File: src/rtl/and6_bist_ctrl_pkg.sv
// Shared definitions for the AND-block BIST controller: FSM encoding and
// the vector-count helper.
package and6_bist_ctrl_pkg;

  typedef logic [2:0] state_t;

  localparam state_t ST_IDLE   = 3'd0;
  localparam state_t ST_DRIVE  = 3'd1;
  localparam state_t ST_SETTLE = 3'd2;
  localparam state_t ST_CHECK  = 3'd3;
  localparam state_t ST_DONE   = 3'd4;

  // Number of (a, b) pairs swept for operand width w.
  function automatic int unsigned num_vectors(input int unsigned w);
    return 32'd1 << (2 * w);
  endfunction

endpackage

File: src/rtl/bist_sat_counter.sv
// Saturating up-counter with synchronous clear; clear wins over increment.
module bist_sat_counter #(
  parameter int WIDTH = 8
) (
  input  logic             clk,
  input  logic             rst_n,
  input  logic             clr_i,
  input  logic             inc_i,
  output logic [WIDTH-1:0] cnt_o
);

  localparam logic [WIDTH-1:0] MAX = '1;

  logic [WIDTH-1:0] cnt_q, cnt_d;

  always_comb begin
    cnt_d = cnt_q;
    if (clr_i)
      cnt_d = '0;
    else if (inc_i && (cnt_q != MAX))
      cnt_d = cnt_q + WIDTH'(1);
  end

  always_ff @(posedge clk or negedge rst_n) begin
    if (!rst_n) cnt_q <= '0;
    else        cnt_q <= cnt_d;
  end

  assign cnt_o = cnt_q;

endmodule

File: src/rtl/and6_bist_ctrl.sv
// Sweeps every (a, b) pair into a combinational AND block, samples y after a
// programmable settle time and tracks mismatches against a & b.
module and6_bist_ctrl
  import and6_bist_ctrl_pkg::*;
#(
  parameter int W             = 6,
  parameter int SETTLE_CYCLES = 1,
  parameter int ERR_W         = 8
) (
  input  logic             clk,
  input  logic             rst_n,
  input  logic             start,
  output logic [W-1:0]     a_out,
  output logic [W-1:0]     b_out,
  input  logic [W-1:0]     y_in,
  output logic             busy,
  output logic             done,
  output logic             pass,
  output logic [ERR_W-1:0] err_count,
  output logic [2*W-1:0]   first_fail_idx
);

  localparam int IW  = 2 * W;
  localparam int SCW = (SETTLE_CYCLES > 1) ? $clog2(SETTLE_CYCLES + 1) : 1;
  localparam logic [IW-1:0]  LAST_IDX    = '1;
  localparam logic [SCW-1:0] SETTLE_LAST = SCW'(SETTLE_CYCLES - 1);

  state_t          state_q, state_d;
  logic [IW-1:0]   idx_q, idx_d;
  logic [W-1:0]    a_q, a_d, b_q, b_d;
  logic [IW-1:0]   ff_q, ff_d;
  logic            busy_q, busy_d, done_q, done_d, pass_q, pass_d;
  logic [SCW-1:0]  settle_cnt;
  logic            settle_last, launch, mismatch, in_check;

  assign launch      = start && ((state_q == ST_IDLE) || (state_q == ST_DONE));
  assign in_check    = (state_q == ST_CHECK);
  assign mismatch    = (y_in != (a_q & b_q));
  assign settle_last = (state_q == ST_SETTLE) && (settle_cnt == SETTLE_LAST);

  bist_sat_counter #(.WIDTH(ERR_W)) u_err_cnt (
    .clk   (clk),
    .rst_n (rst_n),
    .clr_i (launch),
    .inc_i (in_check && mismatch),
    .cnt_o (err_count)
  );

  // Held at zero outside SETTLE so every vector starts its wait from 0.
  bist_sat_counter #(.WIDTH(SCW)) u_settle_cnt (
    .clk   (clk),
    .rst_n (rst_n),
    .clr_i ((state_q != ST_SETTLE) || settle_last),
    .inc_i (state_q == ST_SETTLE),
    .cnt_o (settle_cnt)
  );

  always_comb begin
    state_d = state_q;
    idx_d   = idx_q;
    a_d     = a_q;
    b_d     = b_q;
    ff_d    = ff_q;
    busy_d  = busy_q;
    done_d  = done_q;
    pass_d  = pass_q;
    case (state_q)
      ST_IDLE, ST_DONE: begin
        if (start) begin
          state_d = ST_DRIVE;
          idx_d   = '0;
          ff_d    = '0;
          busy_d  = 1'b1;
          done_d  = 1'b0;
          pass_d  = 1'b0;
        end
      end
      ST_DRIVE: begin
        a_d     = idx_q[IW-1:W];
        b_d     = idx_q[W-1:0];
        state_d = ST_SETTLE;
      end
      ST_SETTLE: begin
        if (settle_last) state_d = ST_CHECK;
      end
      ST_CHECK: begin
        if (mismatch && (err_count == '0)) ff_d = idx_q;
        if (idx_q == LAST_IDX) begin
          // err_count is sticky once nonzero, so this is the final verdict.
          state_d = ST_DONE;
          busy_d  = 1'b0;
          done_d  = 1'b1;
          pass_d  = (err_count == '0) && !mismatch;
        end else begin
          idx_d   = idx_q + IW'(1);
          state_d = ST_DRIVE;
        end
      end
      default: state_d = ST_IDLE;
    endcase
  end

  always_ff @(posedge clk or negedge rst_n) begin
    if (!rst_n) begin
      state_q <= ST_IDLE;
      idx_q   <= '0;
      a_q     <= '0;
      b_q     <= '0;
      ff_q    <= '0;
      busy_q  <= 1'b0;
      done_q  <= 1'b0;
      pass_q  <= 1'b0;
    end else begin
      state_q <= state_d;
      idx_q   <= idx_d;
      a_q     <= a_d;
      b_q     <= b_d;
      ff_q    <= ff_d;
      busy_q  <= busy_d;
      done_q  <= done_d;
      pass_q  <= pass_d;
    end
  end

  assign a_out          = a_q;
  assign b_out          = b_q;
  assign busy           = busy_q;
  assign done           = done_q;
  assign pass           = pass_q;
  assign first_fail_idx = ff_q;

endmodule

File: config.mk
export PLATFORM = ihp-sg13g2
export DESIGN_NAME = and6_bist_ctrl
export DESIGN_NICKNAME = d
export VERILOG_FILES = /design/src/rtl/and6_bist_ctrl_pkg.sv /design/src/rtl/bist_sat_counter.sv /design/src/rtl/and6_bist_ctrl.sv
export SDC_FILE = /design/constraint.sdc
export NUM_CORES = 1
export LEC_CHECK = 0
export BUFFER_PORTS_ARGS = -buffer_cell sg13g2_buf_1
export CELL_PAD_IN_SITES_DETAIL_PLACEMENT = 0
export CELL_PAD_IN_SITES_GLOBAL_PLACEMENT = 2
export CORE_MARGIN = 20
export CORE_UTILIZATION = 38
export CTS_CLUSTER_DIAMETER = 150
export DETAILED_ROUTE_END_ITERATION = 8
export PLACE_DENSITY = 0.88
export SYNTH_ARGS = -nofsm -noshare
export SYNTH_HDL_FRONTEND = slang
export SYNTH_SLANG_ARGS = --single-unit
File: constraint.sdc
create_clock -name clk -period 1.2 [get_ports clk]
set_input_delay 0.12 -clock clk [delete_from_list [all_inputs] [get_ports clk]]
set_output_delay 0.12 -clock clk [all_outputs]
set_load 0.01 [all_outputs]
After elaboration in Yosys (flattened, before gate mapping)
Cells that the tools add are included.
{"block": "classes", "addsub": 3, "n_eq_ne": 13, "mux": 21, "bitwise": 2, "n_reduce_logical": 19}
{"op": "$pmux W12 S2", "n": 2}
{"op": "$mux W12", "n": 3}
{"op": "$mux W8", "n": 2}
{"op": "$add A12 B1 Y12 const B", "n": 1}
{"op": "$eq A12 B12 Y1 const B", "n": 1}
{"op": "$pmux W3 S4", "n": 1}
{"op": "$mux W3", "n": 3}
{"op": "$reduce_and A3 Y1", "n": 3}
{"op": "$add A8 B1 Y8 const B", "n": 1}
{"op": "$logic_not A8 Y1", "n": 1}
{"op": "$ne A8 B8 Y1 const B", "n": 1}
{"op": "$mux W1", "n": 7}
{"op": "$and A6 B6 Y6", "n": 1}
{"op": "$eq A3 B2 Y1 const B", "n": 2}
{"op": "$logic_and A1 B1 Y1", "n": 6}
{"op": "$ne A2 B2 Y1 const B", "n": 3}
{"op": "$ne A6 B6 Y1", "n": 1}
{"op": "$pmux W1 S2", "n": 3}
{"op": "$reduce_bool A2 Y1", "n": 3}
{"op": "$ne A2 B1 Y1 const B", "n": 2}
{"op": "$eq A3 B1 Y1 const B", "n": 1}
{"op": "$eq A3 B3 Y1 const B", "n": 1}
{"op": "$logic_not A3 Y1", "n": 1}
{"op": "$ne A3 B2 Y1 const B", "n": 1}
{"op": "other kinds (6)", "n": 7}
{"block": "totals", "ff_bits": 51, "in_bits": 9, "out_inout_bits": 35, "word_cells": 68}

Depth between registers and ports, before layout
Gate-level depths: netlist (run 1).
{"block": "depth", "ltp_word": 6, "depth_mapped": 7, "depth_no_buf": 5}

By module
From an unflattened synthesis (run 1), not the netlist that was laid out.
{"block": "unflattened", "cells_unflattened": 246, "area_unflattened_um2": 4646.6}
{"mod": "and6_bist_ctrl", "instances": 1, "cells_per_inst": 200, "area_each_um2": 3855.5, "seq_area_each_um2": 2057.5}
{"mod": "bist_sat_counter (u_err_cnt)", "instances": 1, "cells_per_inst": 43, "area_each_um2": 720.3, "seq_area_each_um2": 391.9}
{"mod": "bist_sat_counter (u_settle_cnt)", "instances": 1, "cells_per_inst": 3, "area_each_um2": 70.8, "seq_area_each_um2": 49.0}

Worst setup path after synthesis (run 1)
Ideal clock, no wire load.
{"block": "synth_timing", "path_type": "reg2reg", "start": "register b_q[4], in the netlist b_out[4]", "end": "register ff_q[11], in the netlist first_fail_idx[11]", "setup_ns": 0.122, "arrival_ns": 1.023, "required_ns": 1.078, "slack_ns": 0.056, "stages_incl_launch_ff": 7, "path_buffers": 1, "synth_period_minus_slack_ns": 1.144, "cell_sequence": "dfrbpq_1 > a21o_1 > a22oi_1 > nand4_1 > nand2b_2 > buf_8 > mux2_1"}
{"block": "synth_via", "elab_chain_cells": 5}
{"element": "start, declared", "line": "and6_bist_ctrl.sv:30", "text": "logic [W-1:0] a_q, a_d, b_q, b_d;"}
{"element": "start signal, assigned", "line": "and6_bist_ctrl.sv:108", "text": "b_q <= '0;"}
{"element": "start signal, assigned", "line": "and6_bist_ctrl.sv:117", "text": "b_q <= b_d;"}
{"element": "$and A6 B6 Y6", "line": "and6_bist_ctrl.sv:38", "text": "assign mismatch = (y_in != (a_q & b_q));"}
{"element": "$ne A6 B6 Y1", "line": "and6_bist_ctrl.sv:38"}
{"element": "$logic_and A1 B1 Y1", "line": "and6_bist_ctrl.sv:87", "text": "if (mismatch && (err_count == '0)) ff_d = idx_q;"}
{"element": "$ne A2 B1 Y1 (no line)"}
{"element": "$reduce_and A3 Y1 (no line)"}
{"element": "end signal, assigned", "line": "and6_bist_ctrl.sv:109", "text": "ff_q <= '0;"}
{"element": "end signal, assigned", "line": "and6_bist_ctrl.sv:118", "text": "ff_q <= ff_d;"}
{"element": "end, declared", "line": "and6_bist_ctrl.sv:31", "text": "logic [IW-1:0] ff_q, ff_d;"}
Every way passes these cells.
A chain may end at the register's enable or synchronous reset.

Final worst setup path (run 1)
{"block": "layout_timing", "start": "register a_q[5], in the netlist a_out[5]", "end": "register u_err_cnt.cnt_q[2], in the netlist u_err_cnt.cnt_o[2]"}
{"block": "layout_via", "elab_chain_cells": 5}
{"element": "start, declared", "line": "and6_bist_ctrl.sv:30"}
{"element": "start signal, assigned", "line": "and6_bist_ctrl.sv:107", "text": "a_q <= '0;"}
{"element": "start signal, assigned", "line": "and6_bist_ctrl.sv:116", "text": "a_q <= a_d;"}
{"element": "$and A6 B6 Y6", "line": "and6_bist_ctrl.sv:38"}
{"element": "$ne A6 B6 Y1", "line": "and6_bist_ctrl.sv:38"}
{"element": "$logic_and A1 B1 Y1", "line": "and6_bist_ctrl.sv:45", "text": ".inc_i (in_check && mismatch),"}
{"element": "$logic_and A1 B1 Y1", "line": "bist_sat_counter.sv:20", "text": "else if (inc_i && (cnt_q != MAX))"}
{"element": "$reduce_bool A2 Y1 (no line)"}
{"element": "end signal, assigned", "line": "bist_sat_counter.sv:26", "text": "else cnt_q <= cnt_d;"}
{"element": "end, declared", "line": "bist_sat_counter.sv:14", "text": "logic [WIDTH-1:0] cnt_q, cnt_d;"}
Every way passes these cells.

==> summary.md, run 1 <==
| Metric | Value |
|---|---|
| Synthesized instance count | 257 |
| Maxcap violations | 0 |
| Period minus WS final | 1107 ps |
| Max Fclk | 0.9031 GHz |
| Mapped cell area | 4565 um^2 |
| Clock buffer depth | 2 |
| #FFs+latches synth | 50 |
| Row count | 28 |
| Synth Warn # | 1 |
| Final setup vio count | 0 |
| Crit-path max cell delay | 230 ps |
| Via density | ~6 |
| Residual DRC | 0 |
| Die height | 149.6 um |
| Vias in the first global route | 2179 |
| Clk slew on worst S/H paths | 50 ps |
| Critical path, cell by cell | nand3_1, a22oi_1, and4_1, buf_4, o21ai_1, a21oi_1 |
| Post-DRT Antenna Nets | 0 |
| Placer Congestion | 0.4682 |
| GRT overflow | 0 |
| RSZ-0062 raised after global routing | no |
| Max-fanout violation count | 0 |
| CP arrival | 1210 ps |
| Power Dens Cells | 901.9 nW/um^2 |
| Core Box Area | about 12000 um^2 |
| Critical Path Sink Type | flop |
| Outcome | complete, no violations |
| CP Buf/Inv Count | 1 |
| PortBufs | 43 |
| GR Util All Layers | under 10% |
| Full die area | approximately 22000 um^2 |
| Leak | 0.4030 uW |
| Top Ports | 44 |
| Tap Cells | 0 |
| Hold Violations, Final | 0 |
| Synth top area cells | dfrbpq_1 (54%), mux2_1 (7.6%), o21ai_1 (6.6%) |
| Max IR drop VDD | 12.09 mV |
| Max FO, Critical Path | 8 |
| Sum Neg Setup Slack | 0 ps |
| Tcrit/Tclk final | 92.28% |
| Nets | 364 |
| Syn_area_per_cell | 17.76 um^2 |
| Fin. max-slew vios | 0 |
| Top-count cell post-synth | dfrbpq_1 |
| Worst Tran Pin Value | 235.7 ps |
| Placed cell areas | 5215 um^2 |
| CP top delay family | simple AND/OR/NAND/NOR gates |
| CTS buffer count | 9 |
| Crit path kind | flop to flop |
| Mean routed wirelength per cell | 25.75 um |
| Yosys top cell by area | dfrbpq_1 |
| Most frequent cells after synthesis | dfrbpq_1 (50), o21ai_1 (33), a21oi_1 (20) |
| Area growth from synthesis to layout | 19.36% |
| Largest net degree at the start of global routing | 9 |
| Antenna violations before repair | 0 |
| CTS Root Cell | buf_4 |
| Crit-path slowest cell | and4_1 |
| Die X | roughly 150 um |
| Ant diodes | 0 |
| CP Launch Type | flop |
| Global-route wire length before repair | around 14000 um |
| Layout Skew | around 7.5 ps |
| TritonCTS clock tree | built |
| 1st-iter DRT viols | 91 |
| DRT Wirelength | 9246 um |
| Htree depth | 3 |
| Mapped Nets | 266 |
| Worst min-delay path class | input pin to flop |
| Via count | 2185 |
| CTS Sinks | 50 |
| Yosys cell types | 31 |
| Share of cells above drive strength 1 | 10.03% |
| Final instance area | 5449 um^2 |
| Clock latency on the worst-skew pair | 230 ps |
| Synth top area share | between 50% and 60% |
| First-pass DRT Iterations | 4 |
| Post-synthesis sequential area ratio | 53.66% |
| Dominant synthesized flop cell | dfrbpq_1 |
| CP required | 1300 ps |
| Starting density of the core | 39.41% |
| DP Wirelength | about 7300 um |
| Slew margin rel. | approximately nine tenths |
==> path summary, 6_finish.rpt <==
kind	to	slack (ps)	start	cells past startpoint
max reg2reg	u_err_cnt.cnt_o[2]$_DFFE_PN0P_	90	a_out[5]$_DFFE_PN0P_	6
min	idx_q[4]$_DFFE_PN0P_	100	start	2
min reg2reg	busy$_DFFE_PN0P_	290	busy$_DFFE_PN0P_	2
max	u_err_cnt.cnt_o[2]$_DFFE_PN0P_	90	a_out[5]$_DFFE_PN0P_	6
min in group asynchronous	u_err_cnt.cnt_o[5]$_DFFE_PN0P_	250	rst_n	1
max in group asynchronous	state_q[0]$_DFFE_PN0P_	650	rst_n	3
==> metal layers <==
layer,up-vias,GRT usage [%],wire (um)
Metal5,-,0,0
Metal2,999,15.23,5089
Metal3,33,8.677,3952
Metal4,0,0,205
Metal1,1153,-,-
==> layout make-up <==
cell class                      count  area (um^2)
Clock inverter                      6        32.66
Clock buffer                        9        130.6
Multi-Input combinational cell    186         1965
Inverter                            8        43.55
Sequential cell                    50         2460
Timing Repair Buffer              100        816.5
Fill cell                         707         6134
==> per-stage QoR <==
stage | power [uW] | utilization [%] | cells | hold slack, ps | setup WS, ps
6_report | 4914 | 47.04 | 359 | 100.1 | 92.66
5_1_grt | 5158 | 47.04 | 359 | 101.5 | 0.3039
4_1_cts | 4902 | 46.43 | 355 | 69.77 | 14.44
3_5_place_dp | 4233 | 45.02 | 340 | 267.0 | 26.17
3_3_place_gp | 4214 | 45.02 | 340 | 277.1 | 78.22
2_1_floorplan | 3745 | - | 257 | 201.1 | 55.51
==> cells in the final DEF (no fill, tap or decap), types with 4 or more instances in the layout <==
cell type and instances:
a21o_1 6, a21oi_1 20, and2_1 16, and4_1 4
buf_1 88, buf_2 6, buf_4 11, buf_8 4
dfrbpq_1 44, dfrbpq_2 6, inv_1 14, mux2_1 19
nand2_1 18, nand3_1 11, nand4_1 7, nor2_1 16
o21ai_1 33, or3_1 4
==> registers in the layout (all words and copies together) (netlist names) <==
| register | flops |
|---|---|
| first_fail_idx | 12 |
| idx_q | 12 |
| u_err_cnt.cnt_o | 8 |
| a_out | 6 |
| b_out | 6 |
| state_q | 3 |
| busy | 1 |
| done | 1 |
| pass | 1 |
==> timing repair <==
item,in CTS,in global routing
setup buffers,0,4
gates resized for setup,0,12
hold endpoints to repair,0,0
endpoints found under the setup margin,0,20
hold buffers,0,0
==> report_power, final <==
group	switching (uW)	internal [uW]
combinational	734	638
sequential	161	2710
clock	380	292
==> cell families (layout without fill, tap and decap cells) <==
kind of cell    Yosys count  in the layout  synth area share [%]
simple gates             99             99                 20.03
compound gates           63             63                 13.23
flops                    50             50                 53.66
mux                      21             21                 8.426
buf+inv                  21            123                 3.696
xor+xnor                  3              3                0.9539
(Power assumes the default switching activity.)
==> run 2, diff against run 1 <==
- RECOVER_POWER: unset -> 50
==> summary.md, run 2 (synthesis results as in run 1) <==
| Metric | Value |
|---|---|
| Tap Cells | 0 |
| CTS Root Cell | buf_4 |
| Post-DRT Antenna Nets | 0 |
| Ant diodes | 0 |
| Crit-path slowest cell | and4_1 |
| Most frequent cells in the layout | buf_1 (92), dfrbpq_1 (44), o21ai_1 (33) |
| R2R depth | 6 |
| CP required | 1300 ps |
| Critical path, cell by cell | nand3_1, a22oi_1, and4_1, buf_4, o21ai_1, a21oi_1 |
| CTS buffer count | 9 |
| Starting density of the core | 39.41% |
| First-pass DRT Iterations | 4 |
| GR Util All Layers | ~5.8% |
| Clk slew on worst S/H paths | 50 ps |
| Die X | 149.6 um |
| CP Launch Type | flop |
| Area occupied by registers | about 2500 um^2 |
| Clock buffer depth | 2 |
| Row count | 28 |
| Slew margin rel. | 90.85% |
| DP Wirelength | 7313 um |
| Tcrit/Tclk final | 92.09% |
| PnR worst setup slack | 94.93 ps |
| CP arrival | 1210 ps |
| Placer Congestion | between 0.4 and 0.5 |
| CTS Hold Bufs | 0 |
| CP Buf/Inv Count | 1 |
| Leak | 0.4037 uW |
| Max Fclk | 0.9049 GHz |
| Max-fanout violation count | 0 |
| Placed cell areas | 5215 um^2 |
| CTS Sinks | 50 |
| Commonest non-fill, non-tap cell in the layout | buf_1 |
| Die height | 149.6 um |
| Outcome | complete, no violations |
| Crit path kind | flop to flop |
| Worst r2r src | a_out[5]$_DFFE_PN0P_ |
| FILL cells | 712 |
| Crit-path max cell delay | 230 ps |
| Clock latency on the worst-skew pair | 240 ps |
| Hold Violations, Final | 0 |
| Share of cells above drive strength 1 | under 10% |
| Final setup vio count | 0 |
| Residual DRC | 0 |
| Htree depth | 3 |
| CP endpoint | u_err_cnt.cnt_o[2]$_DFFE_PN0P_ |
| Worst min-delay path class | input pin to flop |
| Layout Skew | 7.698 ps |
| Critical Path Sink Type | flop |
| Mean routed wirelength per cell | 25.71 um |
| Worst Tran Pin Value | 229.3 ps |
| Final instance area | 5412 um^2 |
| PortBufs | 43 |
| Sum Neg Setup Slack | 0 ps |
| Area growth from synthesis to layout | 18.56% |
| Core Box Area | 11580 um^2 |
| RSZ-0062 raised after global routing | no |
| Via density | 6.067 |
| DRT Wirelength | roughly 9200 um |
| CP top delay family | simple AND/OR/NAND/NOR gates |
| Multi-input logic area | 1965 um^2 |
| Maxcap violations | 0 |
| Via count | 2178 |
| Final Util | a little under half |
| Fin. max-slew vios | 0 |
| Reg2reg end | u_err_cnt.cnt_o[2]$_DFFE_PN0P_ |
| Top Ports | 44 |
| Nets | 364 |
| Antenna violations before repair | 0 |
| Hold_ws | 99.04 ps |
| WP depth | 6 |
| Largest net degree at the start of global routing | 9 |
| Vias in the first global route | around 2.2k |
| TritonCTS clock tree | built |
| Place WS | between 20 and 30 ps |
| Power Dens Cells | 906.7 nW/um^2 |
| Max IR drop VDD | 12.09 mV |
| GRT overflow | 0 |
| Max FO, Critical Path | 8 |
| Period minus WS final | 1105 ps |
| 1st-iter DRT viols | 89 |
| Flop2flop setup slack | between 90 and 100 ps |
| Worst setup path start | a_out[5]$_DFFE_PN0P_ |
| Global-route wire length before repair | 14330 um |
| Full die area | 22380 um^2 |
[run 2: cell count changes in the layout (fill, tap and decap cells not counted)]
cell	delta
buf_1	+4
buf_2	-2
buf_8	-2
[run 2: how the worst min path moves through the flow]
stage / startpoint / end / slack [ps] / cells after the start
final: start / idx_q[4]$_DFFE_PN0P_ / 100 / 2
after global routing: start / idx_q[4]$_DFFE_PN0P_ / 100 / 2
after global placement: state_q[2]$_DFFE_PN0P_ / state_q[1]$_DFFE_PN0P_ / 280 / 1
after detailed placement: state_q[2]$_DFFE_PN0P_ / state_q[1]$_DFFE_PN0P_ / 270 / 1
after floorplan: start / idx_q[4]$_DFFE_PN0P_ / 200 / 1
after CTS: start / idx_q[4]$_DFFE_PN0P_ / 70 / 2
[run 2: per-layer routing]
layer	share of wire (%)	up-vias	routed length, um	global-route usage (%)
Metal3	43	27	3965	8.677
Metal4	2.2	0	205	0
Metal1	-	1152	-	-
Metal5	0	-	0	0
Metal2	55	999	5061	15.23
[run 2: cell type report]
class / instances / area share [%]
clock buffers: 9 / 2.414
repair buffers: 100 / 14.42
multi-input cells: 186 / 36.31
clock inverters: 6 / 0.6034
flip-flops and latches: 50 / 45.46
inverters: 8 / 0.8046
[run 2: worst reg2reg max path, delay by kind of cell, from the launching register on]
kind,cells,stage delay [ps]
AO/OA/AOI/OAI,3,300
buffers and inverters,1,140
flip-flops,1,220
AND/OR/NAND/NOR,2,320
[run 2: per-stage QoR]
| step | total power (uW) | std cells |
|---|---|---|
| global placement | 4214 | 340 |
| global route | 5151 | 359 |
| detailed placement | 4233 | 340 |
| CTS | 4902 | 355 |
| floorplan | 3745 | 257 |
| finish | 4907 | 359 |
[run 2: what timing repair did]
action                     4_1_cts  5_1_grt
setup endpoints to repair        0       20
gates resized for setup          0       12
setup buffers                    0        4
[run 2: where the power goes]
group | total (uW) | switching, uW | internal (uW)
Clock | 674 | 382 | 292
Sequential | 2870 | 161 | 2710
Combinational | 1360 | 732 | 632
Total | 4910 | 1270 | 3630
==> run 3, diff against run 2 <==
- REMOVE_ABC_BUFFERS: unset -> 1
==> summary.md, run 3 (synthesis results as in run 1) <==
| Metric | Value |
|---|---|
| Die height | 149.6 um |
| Mean routed wirelength per cell | between 20 and 25 um |
| Residual DRC | 0 |
| Share of cells above drive strength 1 | 8.056% |
| Routed wl Metal4 | 123 um |
| Maxcap violations | 0 |
| CP Launch Type | flop |
| Largest net degree at the start of global routing | 9 |
| Period minus WS final | 1111 ps |
| Final setup vio count | 0 |
| Starting density of the core | about two fifths |
| Ant diodes | 0 |
| Clk slew on worst S/H paths | 50 ps |
| Slew margin rel. | 87.94% |
| Die X | approximately 150 um |
| Htree depth | 3 |
| Vias in the first global route | ~2.2k |
| Global-route wire length before repair | 14210 um |
| Max-fanout violation count | 0 |
| Placer Congestion | 0.4812 |
| GRT overflow | 0 |
| Commonest non-fill, non-tap cell in the layout | buf_1 |
| Core Box Area | 11580 um^2 |
| CTS Hold Bufs | 0 |
| First-pass DRT Iterations | 4 |
| CTS buffer count | 9 |
| CP required | approximately 1300 ps |
| Row count | 28 |
| GR Util All Layers | 5.726% |
| Top Ports | 44 |
| CP arrival | approximately 1200 ps |
| CTS Root Cell | buf_4 |
| Clock buffer depth | 2 |
| Metal2 WL | 4703 um |
| Via density | 5.969 |
| Power Dens Cells | about 900 nW/um^2 |
| Outcome | complete, no violations |
| Max IR drop VDD | about 9.1 mV |
| RSZ-0062 raised after global routing | no |
| Antenna violations before repair | 0 |
| Nets | roughly 370 |
| Area growth from synthesis to layout | 18.80% |
| Full die area | ~22000 um^2 |
| Max Fclk | roughly 0.9 GHz |
| Leak | 0.4044 uW |
| Tap Cells | 0 |
| Clock latency on the worst-skew pair | 240 ps |
| Layout Skew | 6.168 ps |
| Worst Tran Pin Value | 302.5 ps |
| WL Metal3 | 4114 um |
| 1st-iter DRT viols | between 100 and 150 |
| PortBufs | 43 |
| Final Util | 46.82% |
| Critical Path Sink Type | flop |
| Tcrit/Tclk final | 92.57% |
| Fin. max-slew vios | 0 |
| Max FO, Critical Path | 5 |
| DRT Wirelength | about 8900 um |
| CTS Sinks | 50 |
| TritonCTS clock tree | built |
| Hold_ws | 71.68 ps |
| Hold Violations, Final | 0 |
| DP Wirelength | about 7100 um |
| Post-DRT Antenna Nets | 0 |
| Via count | 2149 |
| Most frequent cells in the layout | buf_1 (89), dfrbpq_1 (50), o21ai_1 (33) |
| Crit path kind | flop to flop |
| Worst min-delay path class | input pin to flop |
==> run 3: cell types whose count changed in the layout (fill, tap and decap cells not counted), moves of 2 or more <==
| cell | before | now |
|---|---|---|
| dfrbpq_1 | 44 | 50 |
| buf_1 | 92 | 89 |
| buf_2 | 4 | 6 |
| dfrbpq_2 | 6 | 0 |
==> run 3: power breakdown <==
group          total [uW]  switching [uW]  internal [uW]
Clock                 669             377            292
Sequential           2860             161           2700
Combinational        1370             713            653
==> run 3: final cells by class <==
| type | instances | area (um^2) |
|---|---|---|
| clock inverter | 6 | 32.66 |
| sequential | 50 | 2449 |
| multi-input combinational | 186 | 1952 |
| timing repair buffer | 101 | 814.7 |
| clock buffer | 9 | 130.6 |
| inverter | 8 | 43.55 |
| fill | 719 | 6160 |
==> run 3: timing repair <==
action,CTS,global route
setup buffers,0,3
endpoints found under the setup margin,0,25
resized for setup,0,6
==> run 3: path summary, 6_finish.rpt <==
kind | startpoint | end | slack (ps) | cells after the start
max | b_out[2]$_DFFE_PN0P_ | pass$_DFFE_PN0P_ | 90 | 7
min | start | idx_q[4]$_DFFE_PN0P_ | 70 | 2
max reg2reg | b_out[2]$_DFFE_PN0P_ | pass$_DFFE_PN0P_ | 90 | 7
min reg2reg | busy$_DFFE_PN0P_ | busy$_DFFE_PN0P_ | 300 | 2
max in group asynchronous | rst_n | first_fail_idx[9]$_DFFE_PN0P_ | 450 | 3
min in group asynchronous | rst_n | first_fail_idx[5]$_DFFE_PN0P_ | 200 | 1
==> run 3: critical path, stage by stage, from the launching register on <==
cell	delay, ps
dfrbpq_1	210
nand3_1	100
a22oi_1	130
nand4_1	130
buf_2	120
buf_1	120
nor2_1	80
mux2_1	110
==> run 3: per-stage QoR <==
stage,worst slack (ps),power [uW],instance area [um^2],setup TNS (ps),std cells
2_1_floorplan,-266.2,3660,4440,-3652,244
3_3_place_gp,75.72,4221,5222,0,342
3_5_place_dp,30.54,4243,5222,0,342
4_1_cts,7.636,4900,5385,0,357
5_1_grt,3.404,5151,5423,0,360
6_report,89.10,4894,5423,0,360
==> run 3: routing by layer <==
layer	GRT usage [%]	up-vias	share of wire, %
Metal3	8.965	29	46
Metal5	0	-	0
Metal1	-	1151	-
Metal4	0.1255	0	1.4
Metal2	14.48	969	53
